$ cat src/rtl/fifo_read_scheduler.sv
// fifo_read_scheduler: shares the out_fifo write port between N FWFT source FIFOs (src0 = TLU, 1..N-1 = FE).
// Optional build macro SCHED_STATS_EN adds STAT_CLEAR / STAT_COUNT per-source word counters.
module fifo_read_scheduler #(
    parameter int N         = 5,
    parameter int BURST_LEN = 16
) (
    input  logic              BUS_CLK,
    input  logic              BUS_RST,
    input  logic [N-1:0]      SRC_EMPTY,
    input  logic [32*N-1:0]   SRC_DATA,
    output logic [N-1:0]      SRC_READ,
    input  logic [N-1:0]      SRC_ENABLE,
    input  logic              PREEMPT_REQ,
    input  logic              OUT_READ_NEXT,
    output logic              OUT_EMPTY,
    output logic [31:0]       OUT_DATA,
    output logic [N-1:0]      GRANT,
`ifdef SCHED_STATS_EN
    input  logic              STAT_CLEAR,
    output logic [16*N-1:0]   STAT_COUNT,
`endif
    output logic              READ_ERR
);
    localparam int PW = $clog2(N);
    localparam int SW = PW + 1;
    localparam logic [PW-1:0] RR_FIRST = PW'(1);
    localparam logic [PW-1:0] RR_LAST  = PW'(N - 1);
    localparam logic [N-1:0]  GRANT_SRC0 = {{(N-1){1'b0}}, 1'b1};

    typedef enum logic [0:0] {
        ST_IDLE = 1'b0,
        ST_BUSY = 1'b1
    } state_t;

    state_t        state_r, state_s;
    logic [N-1:0]  grant_r, grant_s;
    logic [7:0]    burst_cnt_r, burst_cnt_s;
    logic [PW-1:0] rr_ptr_r, rr_ptr_s;
    logic          read_err_r;
    logic [N-1:0]  elig_s;
    logic          xfer_s;
    logic [PW-1:0] fe_pick_s, cand_s;
    logic [SW-1:0] sum_s;
    logic          fe_found_s;

    assign elig_s    = ~SRC_EMPTY & SRC_ENABLE;
    assign OUT_EMPTY = ~|(grant_r & elig_s);
    assign xfer_s    = OUT_READ_NEXT & ~OUT_EMPTY;
    assign SRC_READ  = grant_r & {N{xfer_s}};
    assign GRANT     = grant_r;
    assign READ_ERR  = read_err_r;

    // Output data mux: zero when nothing is granted.
    always_comb begin
        OUT_DATA = 32'h0000_0000;
        for (int i = 0; i < N; i++) begin
            if (grant_r[i]) begin
                OUT_DATA = OUT_DATA | SRC_DATA[32*i +: 32];
            end else begin
                OUT_DATA = OUT_DATA;
            end
        end
    end

    // Round-robin search over FE sources, starting at the pointer and wrapping N-1 -> 1.
    always_comb begin
        fe_pick_s  = RR_FIRST;
        fe_found_s = 1'b0;
        sum_s      = '0;
        cand_s     = RR_FIRST;
        for (int k = 0; k < N - 1; k++) begin
            sum_s = {1'b0, rr_ptr_r} + SW'(k);
            if (sum_s >= SW'(N)) begin
                cand_s = PW'(sum_s - SW'(N - 1));
            end else begin
                cand_s = PW'(sum_s);
            end
            if (!fe_found_s && elig_s[cand_s]) begin
                fe_found_s = 1'b1;
                fe_pick_s  = cand_s;
            end else begin
                fe_found_s = fe_found_s;
            end
        end
    end

    // Next-state logic: grant selection in IDLE, burst accounting and release in BUSY.
    always_comb begin
        state_s     = state_r;
        grant_s     = grant_r;
        burst_cnt_s = burst_cnt_r;
        rr_ptr_s    = rr_ptr_r;
        case (state_r)
            ST_IDLE: begin
                burst_cnt_s = 8'd0;
                if (elig_s[0]) begin
                    grant_s = GRANT_SRC0;
                    state_s = ST_BUSY;
                end else if (fe_found_s) begin
                    grant_s  = GRANT_SRC0 << fe_pick_s;
                    rr_ptr_s = (fe_pick_s == RR_LAST) ? RR_FIRST : fe_pick_s + RR_FIRST;
                    state_s  = ST_BUSY;
                end else begin
                    grant_s = '0;
                    state_s = ST_IDLE;
                end
            end
            ST_BUSY: begin
                burst_cnt_s = burst_cnt_r + {7'd0, xfer_s};
                // Preemption and burst limit only apply to FE grants; the TLU is held until empty.
                if (OUT_EMPTY) begin
                    grant_s = '0;
                    state_s = ST_IDLE;
                end else if (!grant_r[0] &&
                             ((burst_cnt_s == 8'(BURST_LEN)) || (PREEMPT_REQ && elig_s[0]))) begin
                    grant_s = '0;
                    state_s = ST_IDLE;
                end else begin
                    grant_s = grant_r;
                    state_s = ST_BUSY;
                end
            end
            default: begin
                grant_s = '0;
                state_s = ST_IDLE;
            end
        endcase
    end

    // State, grant, burst counter, RR pointer and read-error registers.
    always_ff @(posedge BUS_CLK) begin
        if (BUS_RST) begin
            state_r     <= ST_IDLE;
            grant_r     <= '0;
            burst_cnt_r <= 8'd0;
            rr_ptr_r    <= RR_FIRST;
            read_err_r  <= 1'b0;
        end else begin
            state_r     <= state_s;
            grant_r     <= grant_s;
            burst_cnt_r <= burst_cnt_s;
            rr_ptr_r    <= rr_ptr_s;
            read_err_r  <= OUT_READ_NEXT & OUT_EMPTY;
        end
    end

`ifdef SCHED_STATS_EN
    logic [16*N-1:0] stat_cnt_r;

    // Saturating per-source word counters; clear wins over a coincident read.
    always_ff @(posedge BUS_CLK) begin
        for (int i = 0; i < N; i++) begin
            if (BUS_RST || STAT_CLEAR) begin
                stat_cnt_r[16*i +: 16] <= 16'h0000;
            end else if (SRC_READ[i] && (stat_cnt_r[16*i +: 16] != 16'hFFFF)) begin
                stat_cnt_r[16*i +: 16] <= stat_cnt_r[16*i +: 16] + 16'd1;
            end else begin
                stat_cnt_r[16*i +: 16] <= stat_cnt_r[16*i +: 16];
            end
        end
    end

    assign STAT_COUNT = stat_cnt_r;
`endif

endmodule

$ cat config.mk
export PLATFORM = asap7
export DESIGN_NAME = fifo_read_scheduler
export DESIGN_NICKNAME = d
export VERILOG_FILES = /design/src/rtl/fifo_read_scheduler.sv
export SDC_FILE = /design/constraint.sdc
export NUM_CORES = 1
export LEC_CHECK = 0
export ABC_AREA = 1
export BUFFER_PORTS_ARGS = -buffer_cell BUFx2_ASAP7_75t_R
export CAP_MARGIN = 20
export CORE_ASPECT_RATIO = 0.7
export CORE_MARGIN = 1
export CORE_UTILIZATION = 40
export CORNER = BC
export DETAILED_ROUTE_END_ITERATION = 8
export PLACE_DENSITY_LB_ADDON = 0.1
export SYNTH_ARGS = -nofsm -noshare
export SYNTH_HDL_FRONTEND = slang
export SYNTH_SLANG_ARGS = --single-unit
export TNS_END_PERCENT = 100
$ cat constraint.sdc
# times in ps, capacitances in fF
create_clock -name BUS_CLK -period 280 [get_ports BUS_CLK]
set_input_delay 28 -clock BUS_CLK [delete_from_list [all_inputs] [get_ports BUS_CLK]]
set_output_delay 28 -clock BUS_CLK [all_outputs]
set_load 1 [all_outputs]
; After elaboration in Yosys (flattened, before gate mapping)
; Index checks and enable logic that the tools add are counted.
[totals]
word_cells = 88
out_inout_bits = 44
ff_bits = 18
[op_classes]
shifts = 1
add_sub_neg = 9
eq_ne = 3
reduce_logical = 13
order_cmp = 8
bitwise = 12
mux = 37
[op_table]
columns = op, count
row1 = $mux W32, 5
row2 = $or A32 B32 Y32, 4
row3 = $mux W3, 9
row4 = $mux W5, 4
row5 = $lt A3 B4 Y1 const B, 4
row6 = $pmux W8 S2, 1
row7 = $and A5 B5 Y5, 3
row8 = $bmux W1 S3, 4
row9 = $ge A4 B3 Y1 const B, 3
row10 = $mux W1, 12
row11 = $sub A3 B3 Y3 const B, 4
row12 = $pmux W5 S2, 1
row13 = $add A3 B2 Y4 const B, 2
row14 = $add A8 B1 Y8, 1
row15 = $eq A8 B5 Y1 const B, 1
row16 = $logic_and A1 B1 Y1, 5
row17 = $logic_not A1 Y1, 5
row18 = $not A5 Y5, 1
row19 = $reduce_or A5 Y1, 1
row20 = $shl A1 B3 Y5 const A, 1
row21 = $add A3 B1 Y4 const B, 1
row22 = $add A3 B1 Y3 const B, 1
row23 = $eq A3 B3 Y1 const B, 1
row24 = $ge A3 B3 Y1 const B, 1
row25 = other kinds (6), 8

; Logic depth before layout (Yosys ltp)
; Gate-level depths: netlist (run 1).
[logic_depth]
word_depth = 18
mapped_depth = 17
depth_no_buf = 16

; Worst setup path after synthesis (run 1)
; OpenSTA, ideal clock, no wires.
[synth_path]
path_kind = register -> register
from = register rr_ptr_r[0]
to = register rr_ptr_r[1]
arrival_time_ps = 238.1
setup_time_ps = 14.8
stages_incl_launch_ff = 17
slack_ps = 27.1
cell_sequence = DFFHQNx1 -> INVx2 -> NOR2x1 -> NOR2x2 -> INVx4 -> NOR2x1 -> OAI21x1 -> INVx3 -> NAND2x2 -> NOR2x1 -> NAND2x1 -> NOR2x1 -> NOR2x2 -> NOR2x2 -> NOR2x1 -> NAND2x1 -> AOI21x1
[synth_via]
elab_chain_cells = 16
[synth_rtl]
columns = element, line_no
row1 = from (decl), 38  ; logic [PW-1:0] rr_ptr_r, rr_ptr_s;
row2 = from (signal assigned), 142  ; rr_ptr_r <= rr_ptr_s;
row3 = "parallel branches: the longest is 16 deep, another holds $add A3 B1 Y4", --
; Parallel ways; which one is timed is not known. The select of a mux whose other input is x is not followed.
; A chain may end at the register's enable or synchronous reset.

; Final worst setup path (run 1)
; Ends and elaborated chain as after synthesis.

==> run metrics, run 1 <==
status finished, final reports clean; setup bufs post-CTS 0; share of post-route cells with drive strength above 1 0.4953; CTS tree built; worst vdd ir about 9.0 mV; Starting Density 0.4072; final hold vios 0; cells along the critical path BUFx3 > NOR2x2 > NOR2x2 > INVx4 > NOR2x1 > OAI21x1 > INVx3 > NAND2x2 > NOR2x1 > NAND2x1 > NOR2x1 > NOR2x2 > NOR2x2 > NOR2x1 > NAND2x1 > AOI21x1; max incr delay on CP around 42 ps; top cell type's share of synthesized area 0.1459; post-route core utilization 0.6022; Yosys reg bits 18; Root Driver BUFx4; routability cong. approximately 0.57; highest clock rate 3.775 GHz; fin. max-slew vios 0; worst slew pin tran 76.56 ps; Yosys warnings 1; Layout area overhead 47.89%; dpl cells a little under 600; Static Leakage between 30 and 40 nW; dominant cell type by area after synthesis DFFHQNx1; Crit-path slowest cell DFFHQNx1; Crit Path Max Fanout 11; 1st-iter DRT viols around 110; final hold slack 1.644 ps; Setup Skew about 2.2 ps; fin crit period approximately 260 ps; Crit Path Category reg -> reg; pre-CTS WS between 10 and 15 ps; buffer depth of the longest clock path 2; first-pass GRT wire length roughly 1900 um; fin area 53.22 um2; Avg WL per Cell approximately 2.1 um; flop-to-flop setup slack 15 ps; syn_area_per_cell ~0.11 um2; post_cts resized 0; arrival time at the worst endpoint just under 300 ps; nets a little over 700; unrepaired setup endpoints after global routing no; pwr/cell area around 23000 nW/um2; DR vias approximately 4.1k; overall routing resource usage 0.1098; I/O Buffers ~220; Syn Inst Count 320; CP required between 300 and 400 ps; top post-synthesis cells by area DFFHQNx1 15%, AO221x1 13%, AO22x1 12%; Post-Layout Cell Count between 500 and 600; Hold Buf Count CTS 0; remaining antenna violation count 0; number of global-route vias before repair around 3.8k; die boundary width 13.34 um; Worst Slack Setup Final between 15 and 20 ps; Remaining DRCs 0; CP endpoint kind flip-flop; family with the most delay on the worst path simple AND/OR/NAND/NOR gates; clock-pin slew on the worst setup and hold paths 17 ps; Power, Total 1.237 mW; Max Cap Violations 0; DP HPWL around 1100 um; placed instance area 52.79 um2; row count 29; synthesized cell area 35.98 um2; CORE AREA around 88 um2; Hold WC Path Type in -> reg; # clock sinks 18; die height ~10 um; IO Pins about 220; TNS Setup 0 ps; register area share after synthesis 0.1459; ant diodes 0; gr ovfl total 0; Unique masters post-synth 28; Num CTS Buffers 3; Critical Path Source Type flip-flop; First-pass DRT Iterations 4; WP buf/inv 3; Tcrit/Tclk final 0.9460; clock latency on the worst-skew pair ~39 ps; vias per std cell just under 7; final wirelength approximately 1200 um; Synth Net Count ~500; pin count of the biggest net entering global routing 35; Rel. slew slack 0.7608; final setup vio count 0; H-tree levels 1; die area between 100 and 150 um2
logic make-up (layout without fill, tap and decap cells):
family	after synthesis	in the layout	synth area share
compound gates	139	139	0.4591
xor+xnor	3	3	0.01337
buf+inv	62	273	0.09968
flops	18	18	0.1459
simple gates	98	98	0.2820
Yosys cell counts:
cell and count:
NAND2x2 2, OAI21x1 15, AO22x1 32, NAND2x1 22
AO21x1 40, XOR2x2 3, AOI22x1 2, INVx2 3
NOR3x1 5, OA21x2 3, BUFx3 2, NOR2x2 10
AND2x2 7, INVx3 2, AND2x4 1, INVx4 1
BUFx2 16, NAND3x1 6, AND3x1 8, DFFHQNx1 18
AOI211x1 1, NOR2x1 36, INVx6 1, OR4x1 1
AO221x1 32, BUFx6f 1, INVx1 36, AOI21x1 14
worst paths after layout:
| kind | from | end | cells after the start |
|---|---|---|---|
| max reg2reg | rr_ptr_r[0] | rr_ptr_r[1] | 16 |
| max | rr_ptr_r[0] | rr_ptr_r[1] | 16 |
| min | OUT_READ_NEXT | READ_ERR | 2 |
| min reg2reg | rr_ptr_r[2] | rr_ptr_r[2] | 1 |
layout by cell type, fill, tap and decap left out, drive strengths merged:
cell,n
AOI211,1
AND2,8
NAND3,6
OR4,1
OA21,3
AO22,32
DFFHQN,18
INV,43
NOR2,46
OAI21,15
AND3,8
NAND2,24
AO21,40
NOR3,5
BUF,230
XOR2,3
AO221,32
AOI22,2
AOI21,14
metal layers:
metal  share of wire  routed length, um  vias up  global-route usage
M1                 -                  -     1578                   -
M2              0.38                470     2023              0.2404
M3              0.39                479      332              0.1905
M4              0.13                167      140             0.05651
M5              0.10                125        0             0.05485
M6                 0                  0        0                   0
M7                 0                  0        -                   0
sequential cells by signal (all words and copies together), names as in the netlist:
signal / flops
state_r: 1
READ_ERR: 1
rr_ptr_r: 3
GRANT: 5
burst_cnt_r: 8
final cells by class:
| type | instances | area (um2) |
|---|---|---|
| Fill cell | 507 | 35.15 |
| Timing Repair Buffer | 226 | 16.61 |
| Inverter | 43 | 2.100 |
| Clock buffer | 4 | 0.4228 |
| Tap cell | 58 | 1.691 |
| Sequential cell | 18 | 5.249 |
| Multi-Input combinational cell | 240 | 27.15 |
report_power, final:
part | switching, mW | total, mW | internal, mW | leakage (nW)
Clock | 0.0322 | 0.0665 | 0.0343 | 0.315
Sequential | 0.0222 | 0.157 | 0.134 | 2.92
Combinational | 0.519 | 1.01 | 0.495 | 28.5
(Power assumes the default switching activity.)
==> run 2: changes to the inputs <==
- ABC_CLOCK_PERIOD_IN_PS: default -> 280
- CORE_UTILIZATION: 40 -> 43
==> run 2 against run 1 <==
Against the previous run:
- sequential share of layout area barely moved
- design area fell by 0.49%
- critical endpoint unchanged
- via count shrank 0.12%
- total power down 0.58%
- flip-flop and latch count unchanged
==> run metrics, run 2 (synthesis gave the netlist of run 1 again) <==
status finished, final reports clean; Biggest register burst_cnt_r; Setup Skew between 1.5 and 2 ps; Worst Hold End state_r; 1st-iter DRT viols between 80 and 90; Critical Path Source Type flip-flop; Rel. slew slack 0.7945; Crit Path Category reg -> reg; gr ovfl total 0; Remaining DRCs 0; reg2reg path depth 16; Avg WL per Cell 2.171 um; pwr/cell area ~23000 nW/um2; clock-pin slew on the worst setup and hold paths about 15 ps; Hold WC Path Type in -> reg; First-pass DRT Iterations 4; H-tree levels 1; flop-to-flop setup slack about 14 ps; reg2reg end rr_ptr_r[1]; Static Leakage between 30 and 40 nW; Layout area overhead 47.17%; Num CTS Buffers 3; most common cell after layout, fill and taps aside BUFx2; final wirelength about 1300 um; ant diodes 0; number of global-route vias before repair a little under 4k; unrepaired setup endpoints after global routing no; remaining antenna violation count 0; IO Pins roughly 220; die area 124.8 um2; setup bufs post-CTS 0; buffer depth of the longest clock path 2; CTS tree built; pre-CTS WS 12.62 ps; Root Driver BUFx4; DR vias just over 4k; worst vdd ir 10.61 mV; CORE AREA approximately 82 um2; post_cts resized 0; DP HPWL between 1000 and 1500 um; hold depth 2; CP required around 310 ps; routability cong. 0.5759; Tcrit/Tclk final 0.9484; arrival time at the worst endpoint slightly below 300 ps; Hold Buf Count CTS 0; fin. max-slew vios 0; Worst Slack Setup Final about 14 ps; pin count of the biggest net entering global routing 35; final setup vio count 0; Starting Density 0.4385; highest clock rate ~3.8 GHz; TNS Setup 0 ps; worst slew pin tran roughly 66 ps; final hold vios 0; share of post-route cells with drive strength above 1 0.4934; max incr delay on CP ~42 ps; fin crit period between 200 and 300 ps; clock latency on the worst-skew pair between 30 and 40 ps; max reg flops 8; cells along the critical path BUFx3 > NOR2x2 > NOR2x2 > INVx4 > NOR2x1 > OAI21x1 > INVx3 > NAND2x2 > NOR2x1 > NAND2x1 > NOR2x1 > NOR2x2 > NOR2x2 > NOR2x1 > NAND2x1 > AOI21x1; row count 28; Worst R2R Start rr_ptr_r[0]; startpoint of the worst hold path BUS_RST; CP endpoint kind flip-flop; nets between 700 and 800; overall routing resource usage 0.1188; vias per std cell approximately 7.0; die height ~9.7 um; I/O Buffers 217; Max Cap Violations 0; die boundary width between 10 and 15 um; Crit-path slowest cell DFFHQNx1; first-pass GRT wire length between 1500 and 2000 um; Power, Total around 1.2 mW; most frequent cells in the layout 217 x BUFx2, 40 x AO21x1, 36 x INVx1, 36 x NOR2x1; Crit Path Max Fanout 11; # clock sinks 18
[run 2: cell types whose count changed in the layout (fill, tap and decap cells not counted)]
cell and delta:
BUFx3 -1, BUFx4f -1
[run 2: metrics by stage]
| step | utilization | hold slack (ps) | cells | area [um2] |
|---|---|---|---|---|
| floorplan | - | 28.01 | 320 | 35.98 |
| global placement | 0.6416 | 43.19 | 582 | 52.65 |
| detailed placement | 0.6416 | 43.38 | 582 | 52.65 |
| CTS | 0.6453 | 1.359 | 585 | 52.95 |
| global route | 0.6453 | 1.818 | 585 | 52.95 |
| finish | 0.6453 | 2.248 | 585 | 52.95 |
[run 2: how the worst max path moves through the flow]
stage | depth (start not counted) | from | to | slack (ps)
floorplan | 16 | rr_ptr_r[0] | rr_ptr_r[1] | 27
global placement | 16 | rr_ptr_r[0] | rr_ptr_r[1] | 20
detailed placement | 16 | rr_ptr_r[0] | rr_ptr_r[1] | 13
CTS | 16 | rr_ptr_r[0] | rr_ptr_r[1] | 15
global route | 16 | rr_ptr_r[0] | rr_ptr_r[1] | 1
finish | 16 | rr_ptr_r[0] | rr_ptr_r[1] | 14
[run 2: worst max-delay path: cells and delay by family, from the launching register on]
kind / cells / cell delay (ps)
AND/OR/NAND/NOR: 11 / 137
buffers and inverters: 3 / 47
flip-flops: 1 / 42
AO/OA/AOI/OAI: 2 / 27
[run 2: metal layers]
layer / vias to the layer above / GRT usage / wire, um / part of all wire
M2: 2022 / 0.2634 / 437 / 0.34
M6: 0 / 0 / 0 / 0
M1: 1575 / - / - / -
M7: - / 0 / 0 / 0
M3: 349 / 0.2062 / 496 / 0.39
M4: 122 / 0.06634 / 207 / 0.16
M5: 0 / 0.04759 / 129 / 0.10
[run 2: final cells by class]
type / count / area, um2
repair buffers: 225 / 16.52
clock buffers: 3 / 0.3062
fillers: 473 / 29.10
inverters: 43 / 2.100
flip-flops and latches: 18 / 5.249
well taps: 56 / 1.633
multi-input cells: 240 / 27.15
[run 2: report_power, final]
group / switching, mW / leakage, nW / internal, mW
Sequential: 0.0250 / 2.92 / 0.135
Clock: 0.0297 / 0.228 / 0.0259
Combinational: 0.522 / 28.4 / 0.493
